## src/rtl/clk_div_prog.sv

```systemverilog
// Programmable clock divider with glitch-free ratio reloads at period boundaries.
// Define CLK_DIV_ODD50_EN to add a falling-edge stage for exact 50% duty on odd ratios.
module clk_div_prog #(
  parameter int unsigned WIDTH       = 8,
  parameter int unsigned DEFAULT_DIV = 8
) (
  input  logic             clk,
  input  logic             rst,
  input  logic             en,
  input  logic [WIDTH-1:0] div_val,
  input  logic             div_load,
  output logic             clk_out,
  output logic             tick,
  output logic [WIDTH-1:0] div_cur
);

  logic [WIDTH-1:0] cnt_q, cnt_d;
  logic [WIDTH-1:0] n_act_q, n_act_d;
  logic [WIDTH-1:0] pend_q, pend_d;
  logic             pend_vld_q, pend_vld_d;
  logic             clk_rise_q, clk_rise_d;
  logic             tick_q, tick_d;

  logic [WIDTH-1:0] half;
  logic [WIDTH-1:0] div_clamped;
  logic             wrap;
  logic             apply;

  assign half        = n_act_q >> 1;
  assign div_clamped = (div_val < WIDTH'(2)) ? WIDTH'(2) : div_val;
  assign wrap        = en && (cnt_q == n_act_q - WIDTH'(1));
  // New ratios only take effect between periods or while stopped.
  assign apply       = !en || wrap;

  always_comb begin
    cnt_d      = (!en || wrap) ? '0 : cnt_q + WIDTH'(1);
    clk_rise_d = en && (cnt_q < half);
    tick_d     = en && (cnt_q == '0);
    n_act_d    = n_act_q;
    pend_d     = pend_q;
    pend_vld_d = pend_vld_q;
    if (apply) begin
      if (div_load) begin
        n_act_d = div_clamped;
      end else if (pend_vld_q) begin
        n_act_d = pend_q;
      end
      pend_vld_d = 1'b0;
    end else if (div_load) begin
      pend_d     = div_clamped;
      pend_vld_d = 1'b1;
    end
  end

  always_ff @(posedge clk) begin
    if (rst) begin
      cnt_q      <= '0;
      n_act_q    <= WIDTH'(DEFAULT_DIV);
      pend_q     <= '0;
      pend_vld_q <= 1'b0;
      clk_rise_q <= 1'b0;
      tick_q     <= 1'b0;
    end else begin
      cnt_q      <= cnt_d;
      n_act_q    <= n_act_d;
      pend_q     <= pend_d;
      pend_vld_q <= pend_vld_d;
      clk_rise_q <= clk_rise_d;
      tick_q     <= tick_d;
    end
  end

`ifdef CLK_DIV_ODD50_EN
  logic clk_fall_q;

  // Half-cycle delayed copy stretches the high phase by 0.5 clk for odd ratios.
  always_ff @(negedge clk) begin
    if (rst) begin
      clk_fall_q <= 1'b0;
    end else if (!n_act_q[0]) begin
      clk_fall_q <= 1'b0;
    end else begin
      clk_fall_q <= clk_rise_q;
    end
  end

  assign clk_out = clk_rise_q | clk_fall_q;
`else
  assign clk_out = clk_rise_q;
`endif

  assign tick    = tick_q;
  assign div_cur = n_act_q;

endmodule

```

## config.mk

```make
export PLATFORM = ihp-sg13g2
export DESIGN_NAME = clk_div_prog
export DESIGN_NICKNAME = d
export VERILOG_FILES = /design/src/rtl/clk_div_prog.sv
export SDC_FILE = /design/constraint.sdc
export NUM_CORES = 1
export LEC_CHECK = 0
export ABC_AREA = 1
export BUFFER_PORTS_ARGS = -buffer_cell sg13g2_buf_2
export CAP_MARGIN = 20
export CORE_MARGIN = 24
export CORE_UTILIZATION = 50
export CTS_CLUSTER_SIZE = 6
export DETAILED_ROUTE_END_ITERATION = 16
export PLACE_DENSITY = 0.71
export SLEW_MARGIN = 5
export SYNTH_ARGS = -nofsm -noshare
export SYNTH_HDL_FRONTEND = slang
export SYNTH_SLANG_ARGS = --single-unit
```

## constraint.sdc

```tcl
create_clock -name clk -period 3.15 [get_ports clk]
set_input_delay 0.1575 -clock clk [delete_from_list [all_inputs] [get_ports clk]]
set_output_delay 0.1575 -clock clk [all_outputs]
set_load 0.01 [all_outputs]
```

==> results of run 1 <==
==> layout by cell type (no fill, tap or decap) <==
cell / count
nor2b_1: 9
buf_4: 5
inv_8: 1
nor4_1: 2
nand4_1: 5
nor2b_2: 1
buf_1: 8
a22oi_1: 4
inv_1: 25
nor3_1: 9
a221oi_1: 1
o21ai_1: 11
nor2_2: 2
nand3_1: 17
nand2_2: 5
buf_2: 21
tiehi: 27
nand2b_1: 9
nor2_1: 35
dfrbpq_1: 27
nand2_1: 49
nand2b_2: 2
xnor2_1: 7
==> worst register-to-register path, stage by stage, from the launching register on <==
cell,delay (ns)
dfrbpq_1,0.23
nor2_2,0.10
nand3_1,0.18
nor2_2,0.07
nand3_1,0.09
nand2_1,0.07
nand2_1,0.05
nand2_1,0.05
nor2b_2,0.03
nand2_2,0.06
nand3_1,0.22
buf_1,0.21
nand2b_1,0.07
nand2_1,0.05
nor2_1,0.05
==> metrics by stage <==
step / hold slack, ns / power (mW)
after global placement: 0.282 / 0.591
final: 0.0906 / 0.715
after detailed placement: 0.281 / 0.592
after floorplan: 0.216 / 0.565
after CTS: 0.0859 / 0.722
after global routing: 0.0769 / 0.749
==> layout make-up <==
cell class | count | area (um2)
fill | 327 | 2090
multi-input combinational | 168 | 1460
sequential | 27 | 1320
timing repair buffer | 29 | 249
tie | 27 | 196
inverter | 25 | 149
clock buffer | 5 | 72.6
clock inverter | 1 | 5.44
==> kinds of logic after synthesis <==
family	share of synthesized area
simple gates	0.399
buf+inv	0.0740
xor+xnor	0.0337
flops	0.439
compound gates	0.0523
other cells	0.00241
==> registers in the layout, summed over array words and instances (netlist names) <==
signal and flops:
cnt_q 8, div_cur 8, pend_vld_q 1, tick 1, pend_q 8, clk_out 1
==> power groups by stage <==
stage	clock (mW)	sequential [mW]	combinational [mW]
after floorplan	0	0.499	0.0665
after global placement	0	0.499	0.0920
after detailed placement	0	0.499	0.0927
after CTS	0.136	0.492	0.0931
after global routing	0.150	0.494	0.105
final	0.131	0.492	0.0922
==> routing by layer <==
| layer | routed length [um] | share of wire |
|---|---|---|
| Metal2 | 2730 | 0.58 |
| Metal3 | 1900 | 0.40 |
| Metal4 | 67 | 0.014 |
| Metal5 | 0 | 0 |
==> Yosys cell counts (all sizes together) <==
| cell | count | area [um2] |
|---|---|---|
| nor4 | 2 | 21.8 |
| xnor2 | 7 | 102 |
| a221oi | 1 | 14.5 |
| nand2 | 54 | 410 |
| inv | 25 | 149 |
| o21ai | 11 | 99.8 |
| buf | 6 | 74.4 |
| nand3 | 17 | 154 |
| nand4 | 5 | 54.4 |
| nand2b | 11 | 111 |
| a22oi | 4 | 43.4 |
| tiehi | 1 | 7.26 |
| dfrbpq | 27 | 1320 |
| nor2b | 10 | 94.3 |
| nor3 | 9 | 81.6 |
| nor2 | 37 | 276 |
==> worst max path at each step <==
stage	startpoint	endpoint	slack (ns)	cells past startpoint
floorplan	div_cur[0]	pend_q[6]	1.83	14
global placement	div_cur[0]	pend_q[2]	1.60	14
detailed placement	div_cur[0]	pend_q[4]	1.50	14
CTS	div_cur[0]	pend_q[4]	1.49	14
global route	div_cur[1]	pend_q[4]	1.28	14
finish	div_cur[0]	pend_q[4]	1.50	14
==> summary.txt, run 1 <==
Status -> complete, no violations
Post-CTS Resized -> 0
H-tree depth -> 2
Pins over their fanout limit -> 0
Sequential area share after synthesis -> 0.439
Combinational share of power -> 0.129
Number of clock sinks -> 27
Quantity of hold-fixing buffers added after cts -> 0
Cell-by-cell listing of the critical path -> nor2_2 > nand3_1 > nor2_2 > nand3_1 > nand2_1 > nand2_1 > nand2_1 > nor2b_2 > nand2_2 > nand3_1 > buf_1 > nand2b_1 > nand2_1 > nor2_1
Max Clock Skew -> 0.00406 ns
GR Overflow Total -> 0
Wire length of the first global-routing pass -> 7950 um
Tightest Hold Check Type -> in2reg
Max incr delay on CP -> 0.23 ns
Largest delay share family, worst path -> simple AND/OR/NAND/NOR gates
Estimated wirelength of the detail-placed design -> 3900 um
IR drop worst, VDD -> 5.38 mV
Reg2reg end -> pend_q[4]
Final wirelength -> 4690 um
Yosys reg bits -> 27
Setup repair after global routing missed its margin -> false
Setup Fix Bufs, Post-CTS -> 0
Post-Place Cells -> 276
Pre-CTS WS -> 1.50 ns
Routed length per placed instance -> 16.6 um
Mean area per synthesized cell -> 13.3 um2
Antenna violation net count after detailed routing -> 0
I/O pin count -> 22
Total GRT Usage -> 0.0440
Max-slew violation total from the final report -> 0
Standard cell core area -> 5550 um2
Synthesized netlist cell count -> 227
Tap cell instance count -> 0
Hold Fails Final Rpt -> 0
Arrival time at the worst endpoint -> 1.73 ns
Cell Area, Synth -> 3020 um2
Setup violations, final -> 0
Relative area change from synthesis to final layout -> 14.6%
Clock Power Share -> 0.183
Initial antenna violation count -> 0
Most used routing layer -> Metal2
Net count reported at finish -> 295
Maximum fanout count along the critical path -> 8
Area post-placement -> 3380 um2
Standard-cell rows -> 19
Worst-case register-to-register setup slack -> 1.50 ns
Root buffer selected by CTS -> buf_4
GR Layer Usage Metal3 -> 0.0672
Critical Path End Type -> flop
Clock period minus final worst setup slack -> 1.65 ns
Starting DRT DRC Count -> 78
Number of buffers created by CTS -> 5
Crit path launch type -> flop
Relative slew slack -> 0.904
Number of stages on the worst hold path -> 2
Worst slew pin tran -> 0.241 ns
Max capacitance violation total -> 0
Buffers & Inverters on Critical Path -> 1
# port buffers -> 21
Required time at the worst-slack endpoint -> 3.23 ns
Number of iterations in the first detailed-routing pass -> 4
Net Sw Frac -> 0.186
Internal power of the cells -> 582 uW
DRC violation count after routing -> 0
Die width -> 126 um
Number of buffers on the longest clock path -> 2
Global-route Metal2 utilization -> 0.114
Leakage Power -> 139 nW
Final critical-path share of the clock period -> 0.525
Post-synth cell types -> 23
Crit-path slowest cell -> dfrbpq_1
Average via count per standard cell -> 4.96
Weighted congestion at the end of routability-driven global placement -> 0.480
Power spent charging and discharging nets -> 133 uW
Vias in the first global route -> 1392
Starting density of the core -> 0.543
Startpoint of the lowest-slack register-to-register path -> div_cur[0]
Worst Hold Path EP -> clk_out
Final critical-path setup slack -> 1.50 ns
Final core utilization -> 0.623
CTS tree -> built
Vias -> 1398
Logic depth of the worst register-to-register path -> 14
Clock transition at the registers of the reported paths -> 0.05 ns
Post-route cell area -> 3460 um2
Highest achievable clock rate -> 0.604 GHz
Grt Metal4 use -> 0
Pwr dens -> 207 nW/um2
Worst setup path class -> reg2reg
Antenna fix cells -> 0
Clock latency at the later pin of the worst-skew pair -> 0.19 ns
Ys Warns -> 1
Crit-path most repeated cell -> nand2_1
Height of the die -> 126 um
Fraction of final layout cells with drive strength greater than 1 -> 0.131
Finished Layout Cells -> 282
Setup tns final -> 0 ns
Register share of total power -> 0.688
Hold path start -> rst
Pin count of the biggest net entering global routing -> 9
DIE AREA -> 15800 um2
No activity file was read; power rests on OpenSTA's default activity.
==> inputs of run 2 (changes only) <==
--- a/config.mk
+++ b/config.mk
@@ -12,7 +12,7 @@
 export CORE_UTILIZATION = 50
 export CTS_CLUSTER_SIZE = 6
 export DETAILED_ROUTE_END_ITERATION = 16
-export PLACE_DENSITY = 0.71
+export PLACE_DENSITY = 0.74
 export SLEW_MARGIN = 5
 export SYNTH_ARGS = -nofsm -noshare
 export SYNTH_HDL_FRONTEND = slang
==> constraint.sdc (replaced) <==
create_clock -name clk -period 1.35 [get_ports clk]
set_input_delay 0.0675 -clock clk [delete_from_list [all_inputs] [get_ports clk]]
set_output_delay 0.0675 -clock clk [all_outputs]
set_load 0.01 [all_outputs]
==> run 2 against run 1 <==
Register-to-register slack worse by 1.5 ns; first-iteration DRC count grew 31%; setup slack got worse by 1.5 ns; largest cell class unchanged; clock power is 130% higher; cell area up 10%; cell count up 7.4%; sequential share of layout area is 3.5 points lower; die area did not move; non-clock buffer count increased by 21; largest power group unchanged; the flow now finishes with violations (negative setup slack); combinational power grew to 3.0 times the previous value; sequential power up 130%.
==> summary.txt, run 2 (same netlist as run 1, synthesis figures left out) <==
Status -> complete, but fails checks
Violated checks -> negative setup slack
Max Clock Skew -> 0.00459 ns
Number of stages on the worst hold path -> 3
Clock period minus final worst setup slack -> 1.39 ns
Finished Layout Cells -> 303
Leakage Power -> 126 nW
IR drop worst, VDD -> 6.00 mV
Setup tns final -> -0.492 ns
Top library cells by usage in the layout, fill and taps aside -> 36 x nand2_1, 27 x tiehi, 24 x dfrbpq_1, 24 x buf_2, 23 x inv_1
Final critical-path share of the clock period -> 1.03
Number of iterations in the first detailed-routing pass -> 4
Worst slew pin tran -> 0.182 ns
Root buffer selected by CTS -> buf_4
Vias in the first global route -> 1574
GR Overflow Total -> 0
Arrival time at the worst endpoint -> 1.47 ns
Hold Fails Final Rpt -> 0
GR Layer Usage Metal3 -> 0.0808
Global-route Metal2 utilization -> 0.117
Clock latency at the later pin of the worst-skew pair -> 0.20 ns
Initial antenna violation count -> 0
Highest achievable clock rate -> 0.717 GHz
Final wirelength -> 5480 um
Vias -> 1527
Leading cell type in the layout, fill and taps excluded -> nand2_1
Fill cells -> 293
Estimated wirelength of the detail-placed design -> 4360 um
# port buffers -> 21
Setup violations, final -> 20
Relative area change from synthesis to final layout -> 26.7%
Total GRT Usage -> 0.0485
Most used routing layer -> Metal2
Average via count per standard cell -> 5.04
Starting DRT DRC Count -> 102
Worst setup path class -> reg2reg
Standard-cell rows -> 19
Height of the die -> 126 um
Worst hold slack across all endpoints -> 0.0735 ns
Die width -> 126 um
Area post-placement -> 3480 um2
Post-Place Cells -> 288
Critical Path End Type -> flop
Max-slew violation total from the final report -> 0
Final core utilization -> 0.688
Number of buffers on the longest clock path -> 2
Setup repair after global routing missed its margin -> true
Grt Metal4 use -> 0
Fraction of final layout cells with drive strength greater than 1 -> 0.271
I/O pin count -> 22
CTS tree -> built
Clock transition at the registers of the reported paths -> 0.04 ns
Tightest Hold Check Type -> in2reg
H-tree depth -> 2
Crit path launch type -> flop
Pins over their fanout limit -> 0
Weighted congestion at the end of routability-driven global placement -> 0.481
Starting density of the core -> 0.543
Pre-CTS WS -> -0.101 ns
Routed length per placed instance -> 18.1 um
Antenna violation net count after detailed routing -> 0
Required time at the worst-slack endpoint -> 1.43 ns
Maximum fanout count along the critical path -> 8
Pwr dens -> 452 nW/um2
DIE AREA -> 15800 um2
Max capacitance violation total -> 0
Tap cell instance count -> 0
Post-route cell area -> 3820 um2
Net count reported at finish -> 316
Number of clock sinks -> 27
Antenna fix cells -> 0
Final critical-path setup slack -> -0.0444 ns
Number of buffers created by CTS -> 5
Wire length of the first global-routing pass -> 8720 um
Logic depth of the worst register-to-register path -> 15
Pin count of the biggest net entering global routing -> 9
DRC violation count after routing -> 0
Overall power after layout -> 1.73 mW
Standard cell core area -> 5550 um2
Relative slew slack -> 0.927
[run 2: changes by cell type in the layout (fill, tap and decap cells not counted), moves of 7 or more]
cell / previous run / this run
nor2_1: 35 / 22
nor2_2: 2 / 15
buf_1: 8 / 21
nand2_1: 49 / 36
nand2_2: 5 / 18
nor3_2: 0 / 7
nor3_1: 9 / 2
[run 2: critical path: stages, from the launching register on]
cell      delay, ns
dfrbpq_2       0.20
nor2_2         0.07
nand3_1        0.08
buf_4          0.10
nor2_2         0.04
nand3_1        0.11
nand2_1        0.06
nand2_1        0.06
nand2_2        0.04
nor2b_2        0.03
nand2_2        0.05
nand3_1        0.14
buf_4          0.14
nand2b_1       0.04
nand2_1        0.05
nor2_1         0.05
[run 2: timing repair]
item | in CTS | in global routing
resized for setup | 7 | 36
hold buffers | 1 | 0
setup buffers | 4 | 5
setup endpoints to repair | 22 | 24
pin swaps | 5 | 13
endpoints found under the hold margin | 1 | 0
[run 2: cell type report]
cell class	count	area [um2]	area share
multi-input cells	168	1610	0.421
inverters	25	156	0.0409
tie cells	27	196	0.0513
repair buffers	50	454	0.119
clock inverters	1	5.44	0.00143
flip-flops and latches	27	1330	0.348
clock buffers	5	72.6	0.0190
[run 2: path summary, 6_finish.rpt]
check,startpoint,to,slack (ns)
setup / recovery,div_cur[0],pend_q[2],-0.04
hold / removal,div_val[2],pend_q[2],0.07
setup reg to reg,div_cur[0],pend_q[2],-0.04
hold reg to reg,cnt_q[0],cnt_q[0],0.30
[run 2: report_power, final]
part | switching [mW] | internal [mW]
combinational | 0.154 | 0.123
clock | 0.163 | 0.139
sequential | 0.0198 | 1.13
[run 2: per-layer routing]
metal / up-vias / part of all wire / wire (um)
Metal1: 869 / - / -
Metal2: 644 / 0.56 / 3060
Metal3: 14 / 0.43 / 2350
Metal4: 0 / 0.012 / 67
Metal5: - / 0 / 0
==> inputs of run 3 (changes only) <==
--- a/config.mk
+++ b/config.mk
@@ -12,7 +12,7 @@
 export CORE_UTILIZATION = 50
 export CTS_CLUSTER_SIZE = 6
 export DETAILED_ROUTE_END_ITERATION = 16
-export PLACE_DENSITY = 0.74
+export PLACE_DENSITY = 0.71
 export SLEW_MARGIN = 5
 export SYNTH_ARGS = -nofsm -noshare
 export SYNTH_HDL_FRONTEND = slang
==> run 3 against run 2 <==
The flow still finishes with violations (negative setup slack); sequential cell count did not move; critical path depth did not move; global-route usage barely moved; non-clock buffer count is 1 higher; maximum frequency is 2.4% lower; largest power group unchanged; highest routed layer unchanged.
==> summary.txt, run 3 (same netlist as run 1, synthesis figures left out) <==
Tap cell instance count -> 0
Status -> complete, but fails checks
Height of the die -> 126 um
Standard cell core area -> 5550 um2
Pwr dens -> 454 nW/um2
Starting DRT DRC Count -> 54
Vias in the first global route -> 1535
Pin count of the biggest net entering global routing -> 9
Arrival time at the worst endpoint -> 1.51 ns
Fraction of final layout cells with drive strength greater than 1 -> 0.237
Worst slew pin tran -> 0.212 ns
Number of buffers created by CTS -> 5
Power spent charging and discharging nets -> 335 uW
Clock Power Share -> 0.180
Register share of total power -> 0.666
Clock transition at the registers of the reported paths -> 0.05 ns
Final critical-path share of the clock period -> 1.06
CTS tree -> built
Weighted congestion at the end of routability-driven global placement -> 0.483
Relative slew slack -> 0.915
Net count reported at finish -> 317
Worst setup path class -> reg2reg
DIE AREA -> 15800 um2
Number of buffers on the longest clock path -> 2
Average via count per standard cell -> 4.97
Starting density of the core -> 0.543
GR Overflow Total -> 0
Required time at the worst-slack endpoint -> 1.43 ns
Total GRT Usage -> 0.0486
Max-slew violation total from the final report -> 0
DRC violation count after routing -> 0
Pins over their fanout limit -> 0
Highest achievable clock rate -> 0.700 GHz
Setup repair after global routing missed its margin -> true
IR drop worst, VDD -> 3.38 mV
Final core utilization -> 0.682
Top library cells by usage in the layout, fill and taps aside -> 41 x nand2_1, 27 x nor2_1, 27 x tiehi, 25 x buf_2
Initial antenna violation count -> 0
Clock period minus final worst setup slack -> 1.43 ns
Net Sw Frac -> 0.194
Combinational share of power -> 0.154
Number of clock sinks -> 27
Antenna fix cells -> 0
I/O pin count -> 22
Post-route cell area -> 3790 um2
Tightest Hold Check Type -> in2reg
Root buffer selected by CTS -> buf_4
Max capacitance violation total -> 0
Leakage Power -> 128 nW
Final critical-path setup slack -> -0.0784 ns
Setup violations, final -> 25
Number of stages on the worst hold path -> 3
Standard-cell rows -> 19
Crit path launch type -> flop
H-tree depth -> 2
Wire length of the first global-routing pass -> 8760 um
Clock latency at the later pin of the worst-skew pair -> 0.20 ns
# port buffers -> 21
Relative area change from synthesis to final layout -> 25.6%
Pre-CTS WS -> -0.0783 ns
Area post-placement -> 3510 um2
Leading cell type in the layout, fill and taps excluded -> nand2_1
Logic depth of the worst register-to-register path -> 15
Estimated wirelength of the detail-placed design -> 4020 um
Violated checks -> negative setup slack
Vias -> 1512
Antenna violation net count after detailed routing -> 0
Routed length per placed instance -> 17.3 um
Critical Path End Type -> flop
Maximum fanout count along the critical path -> 8
Die width -> 126 um
Number of iterations in the first detailed-routing pass -> 4
Max Clock Skew -> 0.00662 ns
Internal power of the cells -> 1.39 mW
Final wirelength -> 5250 um
Hold Fails Final Rpt -> 0
## run 3: metrics by stage
stage,instances,power [mW],TNS (ns),hold slack (ns)
5_1_grt,304,1.80,-4.74,0.0425
6_report,304,1.72,-1.17,0.0597
3_5_place_dp,291,1.40,-1.00,0.202
2_1_floorplan,253,1.32,0,0.126
4_1_cts,301,1.71,-0.0733,0.0510
3_3_place_gp,291,1.39,-0.163,0.202
## run 3: worst max-delay path, stage by stage, from the launching register on
cell and delay [ns]:
dfrbpq_2 0.20, nor2_2 0.06, nand3_1 0.08, buf_4 0.10, nor2_2 0.05, nand3_1 0.12, nand2_1 0.07, nand2_1 0.08
nand2_2 0.04, nor2b_2 0.03, nand2_2 0.05, nand3_1 0.13, buf_4 0.14, nand2b_1 0.05, nand2_1 0.06, nor2_2 0.05
## run 3: final timing paths
path | from | to | slack, ns
hold reg to reg | cnt_q[0] | cnt_q[0] | 0.30
setup / recovery | div_cur[1] | pend_q[2] | -0.08
hold / removal | div_val[5] | pend_q[5] | 0.06
setup reg to reg | div_cur[1] | pend_q[2] | -0.08
## run 3: final cells by class
type	count	area, um2
Clock buffer	5	72.6
Sequential cell	27	1330
Multi-Input combinational cell	168	1580
Tie cell	27	196
Clock inverter	1	5.44
Inverter	25	151
Fill cell	288	1760
Timing Repair Buffer	51	455
## run 3: what timing repair did
| item | in CTS | in global routing |
|---|---|---|
| setup buffers | 3 | 4 |
| hold buffers | 1 | 0 |
| pin swaps | 3 | 11 |
| setup endpoints to repair | 23 | 25 |
| gates resized for setup | 6 | 24 |
| endpoints found under the hold margin | 1 | 0 |
## run 3: power groups by stage
stage	clock (mW)	combinational, mW	sequential (mW)
final	0.310	0.264	1.15
after global routing	0.356	0.300	1.15
after CTS	0.322	0.246	1.15
after detailed placement	0	0.239	1.16
after global placement	0	0.235	1.16
after floorplan	0	0.155	1.16
## run 3: metal layers
metal   share of wire  vias up  routed length [um]  global-route usage
Metal5              0        -                   0                   0
Metal4          0.030        0                 160             0.00147
Metal3           0.40       29                2090              0.0722
Metal2           0.57      612                3000               0.127
Metal1              -      871                   -                   -
